===== src/rtl/logs_serial_map.sv =====
// Bit-serial logistic-map iterator: x' = r*x*(1-x) in fixed point, with both
// products computed on one shift-add accumulator and a programmable idle gap.
module logs_serial_map #(
    parameter int FRAC     = 8,
    parameter int X_INIT   = 1 << (FRAC - 1),
    parameter int ITER_DIV = 2000
) (
    input  logic              clk,
    input  logic              reset,
    input  logic [FRAC+1:0]   r,
    output logic [FRAC-1:0]   x,
    output logic              next_ready
);

    localparam int AW = 2 * FRAC + 2;
    localparam int CW = $clog2(FRAC + 2);
    localparam int DW = (ITER_DIV > 1) ? $clog2(ITER_DIV) : 1;
    localparam logic [FRAC-1:0] X_MAX = {FRAC{1'b1}};

    typedef enum logic [2:0] {
        S_LOAD = 3'd0,
        S_MUL1 = 3'd1,
        S_MUL2 = 3'd2,
        S_DONE = 3'd3,
        S_WAIT = 3'd4
    } state_t;

    state_t          state_q;
    logic [FRAC-1:0] x_q;
    logic            next_ready_q;
    logic [FRAC+1:0] r_l_q;
    logic [AW-1:0]   mcand_q;
    logic [FRAC+1:0] mplier_q;
    logic [AW-1:0]   acc_q;
    logic [CW-1:0]   cnt_q;
    logic [DW-1:0]   wait_q;

    logic [AW-1:0]   acc_d;
    logic [FRAC:0]   b_init_s;
    logic [FRAC+1:0] n_s;

    // Shared adder for both products, plus the 1-x multiplier and the scaled result.
    always_comb begin
        acc_d    = acc_q;
        b_init_s = {1'b1, {FRAC{1'b0}}} - {1'b0, x_q};
        n_s      = acc_q[AW-1:FRAC];
        if (mplier_q[0]) begin
            acc_d = acc_q + mcand_q;
        end else begin
            acc_d = acc_q;
        end
    end

    // Iteration FSM; the second product reuses the accumulator after the first finishes.
    always_ff @(posedge clk or posedge reset) begin
        if (reset) begin
            state_q      <= S_LOAD;
            x_q          <= FRAC'(X_INIT);
            next_ready_q <= 1'b0;
            r_l_q        <= '0;
            mcand_q      <= '0;
            mplier_q     <= '0;
            acc_q        <= '0;
            cnt_q        <= '0;
            wait_q       <= '0;
        end else begin
            next_ready_q <= 1'b0;
            case (state_q)
                S_LOAD: begin
                    r_l_q    <= r;
                    mcand_q  <= AW'(x_q);
                    mplier_q <= {1'b0, b_init_s};
                    acc_q    <= '0;
                    cnt_q    <= '0;
                    state_q  <= S_MUL1;
                end
                S_MUL1: begin
                    if (cnt_q == CW'(FRAC)) begin
                        mcand_q  <= AW'(acc_d[AW-1:FRAC]);
                        mplier_q <= r_l_q;
                        acc_q    <= '0;
                        cnt_q    <= '0;
                        state_q  <= S_MUL2;
                    end else begin
                        acc_q    <= acc_d;
                        mcand_q  <= mcand_q << 1;
                        mplier_q <= mplier_q >> 1;
                        cnt_q    <= cnt_q + CW'(1);
                    end
                end
                S_MUL2: begin
                    acc_q    <= acc_d;
                    mcand_q  <= mcand_q << 1;
                    mplier_q <= mplier_q >> 1;
                    if (cnt_q == CW'(FRAC + 1)) begin
                        cnt_q   <= '0;
                        state_q <= S_DONE;
                    end else begin
                        cnt_q   <= cnt_q + CW'(1);
                    end
                end
                S_DONE: begin
                    // A zero result would lock the map at zero, so restart from X_INIT.
                    if (n_s == '0) begin
                        x_q <= FRAC'(X_INIT);
                    end else if (n_s[FRAC+1:FRAC] != 2'b00) begin
                        x_q <= X_MAX;
                    end else begin
                        x_q <= n_s[FRAC-1:0];
                    end
                    next_ready_q <= 1'b1;
                    if (ITER_DIV == 0) begin
                        state_q <= S_LOAD;
                    end else begin
                        wait_q  <= DW'(ITER_DIV - 1);
                        state_q <= S_WAIT;
                    end
                end
                S_WAIT: begin
                    if (wait_q == '0) begin
                        state_q <= S_LOAD;
                    end else begin
                        wait_q  <= wait_q - DW'(1);
                    end
                end
                default: begin
                    state_q <= S_LOAD;
                end
            endcase
        end
    end

    assign x          = x_q;
    assign next_ready = next_ready_q;

endmodule


===== config.mk =====
export PLATFORM = asap7
export DESIGN_NAME = logs_serial_map
export DESIGN_NICKNAME = d
export VERILOG_FILES = /design/src/rtl/logs_serial_map.sv
export SDC_FILE = /design/constraint.sdc
export NUM_CORES = 1
export LEC_CHECK = 0
export ABC_AREA = 1
export BUFFER_PORTS_ARGS = -buffer_cell BUFx3_ASAP7_75t_R
export CAP_MARGIN = 40
export CORE_ASPECT_RATIO = 0.7
export CORE_MARGIN = 1.2
export CORE_UTILIZATION = 36
export CORNER = TC
export CTS_CLUSTER_DIAMETER = 5
export CTS_CLUSTER_SIZE = 40
export DETAILED_ROUTE_END_ITERATION = 16
export HOLD_SLACK_MARGIN = 8.0
export PLACE_DENSITY_LB_ADDON = 0.25
export SLEW_MARGIN = 20
export SYNTH_ARGS = -nofsm -noshare
export SYNTH_HDL_FRONTEND = slang
export SYNTH_SLANG_ARGS = --single-unit

===== constraint.sdc =====
# times in ps, capacitances in fF
create_clock -name clk -period 329 [get_ports clk]
set_input_delay 49.35 -clock clk [delete_from_list [all_inputs] [get_ports clk]]
set_output_delay 49.35 -clock clk [all_outputs]
set_load 1 [all_outputs]

* Yosys cells after proc, flatten, opt, wreduce, memory -nomap -nowiden
Cells that the tools add are included.
** Word-level totals
- Register bits :: 83
- Input port bits :: 12
- Output and inout bits :: 9
- Word-level logic and storage cells :: 50
** Cells by class
- $add $sub $neg :: 4
- Eq/ne operators :: 10
- Muxes and demuxes :: 19
- Reduce and logical (&&, ||, !) cells :: 8
** Operators by type and width (number)
- one-hot mux 18 bit (3 select lines) :: 2
- 2-to-1 mux 18 bit :: 3
- one-hot mux 10 bit (3 select lines) :: 1
- one-hot mux 11 bit (2 select lines) :: 1
- adder 18 bit :: 1
- 2-to-1 mux 8 bit :: 2
- one-hot mux 3 bit (5 select lines) :: 1
- one-hot mux 4 bit (3 select lines) :: 1
- logical NOT 11 bit :: 1
- 2-to-1 mux 11 bit :: 1
- subtractor 11 x 1 -> 11 bit (second input constant) :: 1
- logical NOT 10 bit :: 1
- 2-to-1 mux 10 bit :: 1
- 2-to-1 mux 3 bit :: 3
- subtractor 9 x 8 -> 9 bit (first input constant) :: 1
- equality test 4 bit (second input constant) :: 2
- 2-to-1 mux 4 bit :: 2
- != test 2 bit (second input constant) :: 4
- equality test 3 x 2 -> 1 bit (second input constant) :: 2
- adder 4 x 1 -> 4 bit (second input constant) :: 1
- nonzero test 2 bit :: 2
- equality test 3 x 1 -> 1 bit (second input constant) :: 1
- equality test 3 bit (second input constant) :: 1
- logical NOT 3 bit :: 1
- other kinds (4) :: 4

* Depth between registers and ports, before layout
Gate-level depths: netlist of the first run.
- Depth in word-level cells :: 4
- Depth in mapped cells :: 14
- Mapped depth without buffers :: 13

* Worst setup path after synthesis of the first run
No wires, ideal clock.
- Path type :: reg-to-reg
- Start point :: register wait_q[2]
- End point :: register wait_q[7]
- Library setup time :: 25.6 ps
- Arrival :: 320.0 ps
- Data required time :: 303.4 ps
- Slack :: -16.7 ps
- Cell stages (with the launch flop) :: 12
- Buffers on the path :: 0
- Clock period less this slack :: 345.7 ps
- Path through :: DFFASRHQNx1 AND3x4 AND3x4 NAND2x2 NOR2x2 NAND2x2 NOR2x2 NAND2x2 OAI21x1 NAND2x2 INVx3 AOI21x1
** On the way
- Word-level cells in the longest chain between the ends :: 3
- Elaborated cells on any way between the ends :: 6
- Classes of those cells :: 1 x add/sub; 1 x eq/ne; 2 x mux; 2 x reduce/logical
** Ends and longest elaborated chain
- from (decl) :: RTL line 36 : logic [DW-1:0] wait_q;
- from (signal assigned) :: RTL line 115 : wait_q <= DW'(ITER_DIV - 1);
- from (signal assigned) :: RTL line 123 : wait_q <= wait_q - DW'(1);
- subtractor 11 x 1 -> 11 bit or logical NOT 11 bit (tied branches) :: RTL line 123, 120
- 2-to-1 mux 11 bit or != test 2 bit (tied branches)
- one-hot mux 11 bit (2 select lines) or AND reduction 2 bit (tied branches)
Several ways; a longest one is shown, not always the timed one. The select of a mux whose other input is x is not followed.
A chain may end at the register's enable or synchronous reset.

* Final worst setup path of the first run
- Start point :: register mcand_q[0]
- End point :: register mcand_q[8]
** On the way
- Word-level cells in the longest chain between the ends :: 4
** Ends and longest elaborated chain
- from (decl) :: RTL line 32 : logic [AW-1:0] mcand_q;
- from (signal assigned) :: RTL line 71 : mcand_q <= AW'(x_q);
- from (signal assigned) :: RTL line 79 : mcand_q <= AW'(acc_d[AW-1:FRAC]);
- from (signal assigned) :: RTL line 86 : mcand_q <= mcand_q << 1;
- adder 18 bit :: RTL line 48 : acc_d = acc_q + mcand_q;
- 2-to-1 mux 18 bit :: RTL line 47 : if (mplier_q[0]) begin
- 2-to-1 mux 18 bit :: RTL line 78 : if (cnt_q == CW'(FRAC)) begin
- one-hot mux 18 bit (3 select lines) :: RTL line 68 : case (state_q)
Every way passes these cells.

==> qor.yml, run 1 <==
routing:
  wl_m4_um: 169
  m3_wirelength_um: 876
  initialDrtViolationCount: 178
  wl_um: 1950
  drtPass1Iterations: 4
  via_count: 6400
  routedWlPerCell_um: 2.16
  ant_nets: 0
  post-route-drc-count: 0
  via_per_inst: 7.07
  wl_m2_um: 891
placed_design:
  portBuffers: 20
  dp_hpwl_um: 1470
  placed_cell_area_sq_um: 96.0
  gp_congestion: 0.570
  post-place-ws_ps: -0.474
synth:
  synthCells: 640
  netlist_top_cells_area: "DFFASRHQNx1 37%, AOI21x1 7.3%, NOR2x1 6.3%"
  yosys_most_used_dff: "DFFASRHQNx1"
  async_reset_ff_share_pct: 100
  yosysTopAreaCellShare_pct: 36.9
  yosys_register_bits: 83
  synth_top_area_cell: "DFFASRHQNx1"
  seq_area_frac_synth_pct: 36.9
  synth.cell_area_sq_um: 85.2
  synth.distinct_cells: 36
  avgSynthCellArea_sq_um: 0.133
  ys_warn_count: 1
cts:
  cts.htree.levels: 3
  cts_tree: "done"
  cts_made_buffers: 9
  clock_latency_ps: 69
  ctsLongestPathBuffers: 2
  clk_pin_slew_ps: 29
  cts_sinks: 83
  clock-root-buffer: "BUFx4"
floorplan:
  fp.dieH_um: 15.3
  core-area_sq_um: 232
  rows: 47
  die_x_um: 20.8
  die_area_sq_um: 317
  initial_utilization_pct: 36.7
  io-pin-count: 21
sta:
  skew_ps: 5.39
  fin_crit_ps: 321
  relSlewSlack_pct: 66.4
  finalCritPeriodShare_pct: 97.6
  rsz0062_at_grt: "true"
  setup_viol_count_final: 0
  worstMarginPinSlew_ps: 107
  max_freq_ghz: 3.11
  hold_viol_final: 0
  finalMaxSlewViolations: 0
  setup_slack_ps: 7.79
final_layout:
  areaGrowthSynthToFinish_pct: 18.1
  final_util_pct: 43.3
  nNetsFinal: 819
  final_cell_area_sq_um: 101
  drive_gt1_share_pct: 27.1
  diodes: 0
setup_path:
  path_delay_family: "simple AND/OR/NAND/NOR gates"
  critPathMaxFanout: 3
  startpoint_type: "register"
  worst_ep_arrival_time_ps: 369
  crit_buf_inv: 3
  worstSetupPathType: "reg2reg"
  crit_slowest_cell: "DFFASRHQNx1"
  path_cells: "NOR2x2 > INVx2 > FAx1 > INVx1 > NOR2x1 > OAI21x1 > OR2x2 > AOI21x1 > INVx1 > OAI21x1 > AND2x2 > OAI21x1 > OAI21x1"
  required_ps: 377
  worstSetupStartpoint: "mcand_q[0]"
  cpMostUsedCell: "OAI21x1"
  rr_startpoint: "mcand_q[0]"
  slowest_delay_ps: 74
  worst_setup_path_end_kind: "register"
global_routing:
  grt_first_pass_wirelength_um: 3070
  gr-total-overflow: 0
  grt_pass1_vias: 5763
  grtUsageTotal_pct: 7.73
  grt_max_degree: 37
min_path:
  hp-class: "in2async"
pwr:
  power.leakage_nw: 86.7
  ir_worst_vdd_mv: 1.78
  power.density_nw_per_um2: 5240
  total_power_w: 0.000528
outcome:
  run_status: "complete, no violations"
job:
  maxCapViolCount: 0
-- cells by family after synthesis --
group | after synthesis | synth area share [%]
simple gates | 201 | 22.4
compound gates | 199 | 26.6
buf+inv | 119 | 7.12
flops | 83 | 36.9
xor+xnor | 33 | 6.21
fa+ha+maj | 4 | 0.702
other cells | 1 | 0.0513
-- layer usage --
layer,vias up,track usage (%),part of all wire [%]
M1,2363,-,-
M3,340,14.1,45
M2,3673,20.5,46
M7,-,0,0
M6,0,0,0
M5,0,1.12,0.87
M4,24,1.97,8.6
-- area by class of cell --
type                            instances  area, sq um
Fill cell                            1168          132
Multi-Input combinational cell        437         47.7
Sequential cell                        83         31.5
Timing Repair Buffer                  101         8.86
Inverter                               91         4.07
Tie cell                               83         3.63
Tap cell                               94         2.74
Clock buffer                           10         1.12
Clock inverter                          6         1.08
-- synth_stat cells, types with 2 or more instances --
| library cell | n |
|---|---|
| AO221x1 | 2 |
| OA211x2 | 7 |
| MAJx2 | 3 |
| NAND2x2 | 4 |
| NAND2x1 | 59 |
| AND3x1 | 17 |
| OAI22x1 | 13 |
| AND2x2 | 26 |
| BUFx2 | 28 |
| AOI22x1 | 7 |
| XOR2x2 | 25 |
| OA22x2 | 3 |
| NOR2x2 | 2 |
| DFFASRHQNx1 | 83 |
| AO21x1 | 40 |
| INVx1 | 89 |
| OA21x2 | 15 |
| AO32x1 | 12 |
| NAND3x1 | 10 |
| NOR2x1 | 61 |
| OAI21x1 | 45 |
| AOI21x1 | 53 |
| OR2x2 | 2 |
| NOR3x1 | 2 |
| OR3x1 | 13 |
| XNOR2x2 | 8 |
| AND3x4 | 2 |
-- report_power, final --
part | leakage (nW) | total [W] | internal [W] | switching (W)
Clock | 2.21 | 0.000199 | 0.0000748 | 0.000124
Sequential | 13.6 | 0.000228 | 0.000214 | 0.0000134
Combinational | 70.9 | 0.000101 | 0.0000475 | 0.0000532
-- registers in the layout, indices dropped and copies added (netlist names) --
name / flops
state_q: 3
next_ready: 1
mcand_q: 18
acc_q: 18
wait_q: 11
r_l_q: 10
cnt_q: 4
mplier_q: 10
x: 8
-- through the flow --
stage,hold WS [ps],cells,setup TNS [ps]
after floorplan,55.4,722,-48.8
after global placement,57.6,858,0
after detailed placement,58.1,858,-0.474
after CTS,9.17,887,0
after global routing,20.5,905,-31.0
final,22.8,905,0
-- worst reg2reg max path: stages (launching register included) --
cell and delay [ps]:
DFFASRHQNx1 74, NOR2x2 17, INVx2 11, FAx1 26, INVx1 20, NOR2x1 15
OAI21x1 16, OR2x2 27, AOI21x1 16, INVx1 13, OAI21x1 16, AND2x2 23
OAI21x1 13, OAI21x1 14
-- layout by cell type, fill, tap and decap left out, types with 2 or more instances in the layout --
cell type,n
NOR2x2,3
AND2x2,26
OA22x2,3
AOI21x1,53
BUFx3,73
NAND2x1,59
INVx3,2
AO21x1,40
OA21x2,15
AND3x4,2
AO221x1,2
TIEHIx1,83
BUFx4,9
AND3x1,17
OR3x1,13
BUFx6f,6
INVx1,86
OAI22x1,13
DFFASRHQNx1,83
XOR2x2,25
AOI22x1,7
XNOR2x2,8
BUFx2,22
AO32x1,12
OAI21x1,45
INVx2,4
MAJx2,3
NOR2x1,60
NAND2x2,4
OR2x2,2
NAND3x1,10
NOR3x1,2
OA211x2,7
-- timing repair --
item / 4_1_cts / 5_1_grt
hold buffers: 12 / 10
hold endpoints to repair: 22 / 10
setup buffers: 1 / 8
pin swaps: 0 / 2
setup endpoints to repair: 1 / 21
resized for setup: 0 / 2
-- final timing paths --
check,endpoint,slack [ps],cells past startpoint
max,mcand_q[8],8,13
min,wait_q[8],23,4
max reg2reg,mcand_q[8],8,13
min reg2reg,mplier_q[5],57,1
max in group asynchronous,mplier_q[7],222,5
min in group clk,r_l_q[5],29,4
No activity file was read; power rests on OpenSTA's default activity.
==> run 2: changes to the inputs <==
CTS_BUF_LIST = BUFx2_ASAP7_75t_R BUFx4_ASAP7_75t_R BUFx8_ASAP7_75t_R   (was not set)
CTS_CLUSTER_DIAMETER = not set   (was 5)
==> run 2 against run 1 <==
Compared with the run above: clock-buffer cell count is 1 lower; worst setup slack worse by 0.55 ps; largest cell class unchanged; combinational power hardly changed.
==> qor.yml, run 2 (synthesis gave the netlist of run 1 again) <==
sta:
  max_freq_ghz: 3.11
  fin_crit_ps: 322
  fin_tns_setup_ps: 0
  hold_viol_final: 0
  worstMarginPinSlew_ps: 107
  skew_ps: 6.10
  setup_viol_count_final: 0
  finalCritPeriodShare_pct: 97.8
  relSlewSlack_pct: 66.7
  rsz0062_at_grt: "true"
  finalMaxSlewViolations: 0
setup_path:
  required_ps: 377
  rr_startpoint: "mcand_q[0]"
  worstSetupPathType: "reg2reg"
  startpoint_type: "register"
  critPathMaxFanout: 3
  regToRegEndpoint: "mcand_q[8]"
  worst_setup_path_end_kind: "register"
  worst_ep_arrival_time_ps: 369
  worstSetupStartpoint: "mcand_q[0]"
  r2r_slack_ps: 7
  reg2reg_depth: 13
placed_design:
  dp_hpwl_um: 1470
  portBuffers: 20
  gp_congestion: 0.570
  placed_cell_area_sq_um: 96.0
routing:
  post-route-drc-count: 0
  routedWlPerCell_um: 2.16
  via_per_inst: 6.97
  via_count: 6294
  wl_um: 1950
  wl_m4_um: 167
  m3_wirelength_um: 876
  wl_m2_um: 891
  drtPass1Iterations: 4
  initialDrtViolationCount: 159
  ant_nets: 0
floorplan:
  core-area_sq_um: 232
  die_area_sq_um: 317
  fp.dieH_um: 15.3
  initial_utilization_pct: 36.7
  rows: 47
  io-pin-count: 21
  die_x_um: 20.8
min_path:
  holdPathStages: 3
  min-delay-start: "r[6]"
  hold-path-endpoint: "r_l_q[6]"
  hp-class: "in2reg"
final_layout:
  final_cell_area_sq_um: 100
  nNetsFinal: 817
  areaGrowthSynthToFinish_pct: 17.8
  drive_gt1_share_pct: 26.9
  diodes: 0
  final_common_cell: "INVx1"
  layout_common_cells: "86 x INVx1, 83 x DFFASRHQNx1, 83 x TIEHIx1"
  reg_top3: "acc_q (18), mcand_q (18), wait_q (11)"
outcome:
  run_status: "complete, no violations"
global_routing:
  grt_pass1_vias: 5757
  grt_max_degree: 37
  grtUsageTotal_pct: 7.73
  gr-total-overflow: 0
  grt_first_pass_wirelength_um: 3070
cts:
  clock-root-buffer: "BUFx4"
  clock_latency_ps: 70
  clk_pin_slew_ps: 29
  cts_sinks: 83
  ctsLongestPathBuffers: 2
  cts_made_buffers: 9
  cts_tree: "done"
  cts.htree.levels: 3
pwr:
  ir_worst_vdd_mv: 1.77
  power.leakage_nw: 86.3
  power.density_nw_per_um2: 5140
job:
  maxCapViolCount: 0
## run 2: cell types whose count changed in the layout (fill, tap and decap cells not counted), sizes merged
cell  delta
BUF      -3
INV      +1
## run 2: worst max-delay path, stage by stage, from the launching register on
cell         delay (ps)
DFFASRHQNx1          74
NOR2x2               17
INVx2                11
FAx1                 26
INVx1                20
NOR2x1               14
OAI21x1              16
OR2x2                27
AOI21x1              16
INVx1                13
OAI21x1              16
AND2x2               23
OAI21x1              13
OAI21x1              14
## run 2: where the power goes
group,switching [W],internal [W]
Sequential,0.0000134,0.000214
Combinational,0.0000531,0.0000472
Clock,0.000125,0.0000629
## run 2: repair_timing
item	in CTS	in global routing
endpoints found under the setup margin	1	21
endpoints found under the hold margin	22	8
setup buffers	1	8
hold buffers	12	8
gates resized for setup	0	2
pin swaps	0	2
## run 2: per-stage QoR
stage               power (W)  hold WS (ps)  setup WS [ps]  std cells  util, %
finish               0.000516          13.1           7.24        903     43.2
global route         0.000534          8.09          -7.67        903     43.2
floorplan            0.000305          55.4          -16.7        722        -
CTS                  0.000516          9.34          0.131        887     42.6
global placement     0.000329          57.6           1.15        858     41.3
detailed placement   0.000330          58.1         -0.474        858     41.3
## run 2: area by class of cell
class	instances	area [sq um]
Fill cell	1171	132
Clock inverter	7	1.14
Inverter	91	4.07
Tap cell	94	2.74
Tie cell	83	3.63
Timing Repair Buffer	99	8.72
Clock buffer	9	0.919
Multi-Input combinational cell	437	47.7
Sequential cell	83	31.5
## run 2: how the worst max path moves through the flow
stage	end	slack, ps	cells after the start
after floorplan	wait_q[7]	-17	11
after global placement	acc_q[16]	1	13
after detailed placement	acc_q[16]	-0.5	13
after CTS	mcand_q[8]	0.1	13
after global routing	mcand_q[8]	-8	12
final	mcand_q[8]	7	13
## run 2: layer usage
| layer | GRT usage, % | part of all wire, % | vias to the layer above |
|---|---|---|---|
| M3 | 14.1 | 45 | 324 |
| M1 | - | - | 2359 |
| M6 | 0 | 0 | 0 |
| M2 | 20.5 | 46 | 3590 |
| M7 | 0 | 0 | - |
| M4 | 1.97 | 8.5 | 21 |
| M5 | 1.08 | 0.97 | 0 |
==> run 3: changes to the inputs <==
==> constraint.sdc (replaced) <==
# times in ps, capacitances in fF
create_clock -name clk -period 329 [get_ports clk]
set_input_delay 32.9 -clock clk [delete_from_list [all_inputs] [get_ports clk]]
set_output_delay 32.9 -clock clk [all_outputs]
set_load 1 [all_outputs]
==> run 3 against run 2 <==
Compared with the run above: the flow now finishes with violations (negative setup slack); non-clock buffer count grew 13; final area grew 1.4%; wire length shrank 1.5%; hold slack gained 0.75 ps; first-iteration DRC count shrank 18%; power grew 1.0%; worst setup slack lost 8.3 ps; utilization grew 0.58 points; largest cell class unchanged; highest routed layer unchanged.
==> qor.yml, run 3 (synthesis gave the netlist of run 1 again) <==
outcome:
  run_status: "finished, violations left"
  violations: "negative setup slack"
final_layout:
  areaGrowthSynthToFinish_pct: 19.4
  layout_common_cells: "87 x INVx1, 84 x BUFx3, 83 x DFFASRHQNx1, 83 x TIEHIx1, 59 x NOR2x1"
  reg_top3: "acc_q (18), mcand_q (18), wait_q (11)"
  drive_gt1_share_pct: 28.2
  final_common_cell: "INVx1"
  diodes: 0
  fillers: 1144
  nNetsFinal: 830
  final_cell_area_sq_um: 102
floorplan:
  die_x_um: 20.8
  io-pin-count: 21
  die_area_sq_um: 317
  fp.dieH_um: 15.3
  core-area_sq_um: 232
  rows: 47
  initial_utilization_pct: 36.7
placed_design:
  gp_congestion: 0.568
  placed_cell_area_sq_um: 95.8
  portBuffers: 20
  dp_hpwl_um: 1460
global_routing:
  grtUsageTotal_pct: 7.55
  grt_pass1_vias: 5609
  gr-total-overflow: 0
  grt_max_degree: 32
  grt_first_pass_wirelength_um: 3000
cts:
  clock-root-buffer: "BUFx4"
  clock_latency_ps: 68
  cts_tree: "done"
  ctsLongestPathBuffers: 2
  cts_made_buffers: 9
  clk_pin_slew_ps: 28
  cts.htree.levels: 3
  cts_sinks: 83
sta:
  setup_viol_count_final: 2
  fin_crit_ps: 330
  worstMarginPinSlew_ps: 137
  relSlewSlack_pct: 57.0
  max_freq_ghz: 3.03
  hold_viol_final: 0
  holdWs_ps: 13.9
  skew_ps: 4.65
  fin_tns_setup_ps: -1.24
  setup_slack_ps: -1.03
  finalCritPeriodShare_pct: 100
  rsz0062_at_grt: "true"
  finalMaxSlewViolations: 0
routing:
  drtPass1Iterations: 4
  m3_wirelength_um: 860
  initialDrtViolationCount: 131
  wl_m4_um: 180
  routedWlPerCell_um: 2.10
  via_per_inst: 6.91
  via_count: 6334
  wl_um: 1930
  post-route-drc-count: 0
  wl_m2_um: 865
  ant_nets: 0
setup_path:
  worstSetupPathType: "reg2reg"
  worst_ep_arrival_time_ps: 378
  slowest_delay_ps: 74
  critPathMaxFanout: 3
  regToRegEndpoint: "mcand_q[8]"
  path_cells: "NOR2x2 > INVx2 > FAx1 > INVx1 > NOR2x1 > OAI21x1 > OR2x2 > AOI21x1 > INVx1 > OAI21x1 > AND2x2 > OAI21x1 > OAI21x1"
  startpoint_type: "register"
  path_delay_family: "simple AND/OR/NAND/NOR gates"
  r2r_slack_ps: -1
  rr_startpoint: "mcand_q[0]"
  crit_slowest_cell: "DFFASRHQNx1"
  worst_setup_path_end_kind: "register"
  reg2reg_depth: 13
  cpMostUsedCell: "OAI21x1"
  required_ps: 377
  crit_buf_inv: 3
min_path:
  hp-class: "in2reg"
  hold-path-endpoint: "r_l_q[5]"
  holdPathStages: 4
  min-delay-start: "r[5]"
pwr:
  power.leakage_nw: 88.8
  ir_worst_vdd_mv: 2.48
  total_power_w: 0.000521
  power.density_nw_per_um2: 5120
job:
  maxCapViolCount: 0
==> run 3: changes by cell type in the layout (fill, tap and decap cells not counted), moves of 2 or more <==
| cell | before | now |
|---|---|---|
| AND2x2 | 26 | 24 |
| AND2x4 | 0 | 2 |
| BUFx2 | 20 | 22 |
| BUFx3 | 73 | 84 |
==> run 3: repair_timing <==
item,4_1_cts,5_1_grt
hold endpoints to repair,36,0
pin swaps,6,19
hold buffers,22,0
setup buffers,3,20
endpoints found under the setup margin,3,24
gates resized for setup,0,6
==> run 3: tightest hold or removal path, delay by kind of cell <==
| kind | cells | cell delay (ps) |
|---|---|---|
| buffers and inverters | 3 | 47 |
| AOI/OAI and AO/OA | 1 | 19 |
==> run 3: how the worst max path moves through the flow <==
stage                    start  cells after the start    endpoint
finish              mcand_q[0]                     13  mcand_q[8]
global route        mcand_q[0]                     13  mcand_q[8]
CTS                 mcand_q[0]                     13  mcand_q[8]
detailed placement  mcand_q[0]                     13   acc_q[16]
global placement    mcand_q[0]                     13   acc_q[16]
floorplan            wait_q[2]                     11   wait_q[7]
==> run 3: layout make-up <==
type                            instances  area [sq um]  area share [%]
Sequential cell                        83          31.5            30.9
Inverter                               91          4.05            3.99
Multi-Input combinational cell        437          47.9            47.1
Clock buffer                           10          1.09            1.08
Tie cell                               83          3.63            3.57
Timing Repair Buffer                  112          9.83            9.66
Tap cell                               94          2.74            2.69
Clock inverter                          6         0.991           0.975
==> run 3: layer usage <==
| layer | share of wire, % | global-route usage, % | vias to the layer above |
|---|---|---|---|
| M2 | 45 | 19.7 | 3625 |
| M1 | - | - | 2385 |
| M4 | 9.4 | 2.65 | 16 |
| M3 | 45 | 13.4 | 308 |
| M6 | 0 | 0 | 0 |
| M5 | 0.94 | 1.14 | 0 |
| M7 | 0 | 0 | - |
==> run 3: metrics by stage <==
stage          utilization [%]  setup WS [ps]  instances
3_3_place_gp              41.2          -2.78        856
2_1_floorplan                -          -16.7        722
3_5_place_dp              41.2          -5.92        856
5_1_grt                   43.8          -12.9        916
6_report                  43.8          -1.03        916
4_1_cts                   42.9         -0.677        897
==> run 3: report_power, final <==
part,internal [W],switching (W)
Combinational,0.0000504,0.0000546
Sequential,0.000215,0.0000130
Clock,0.0000701,0.000118
Total,0.000335,0.000186
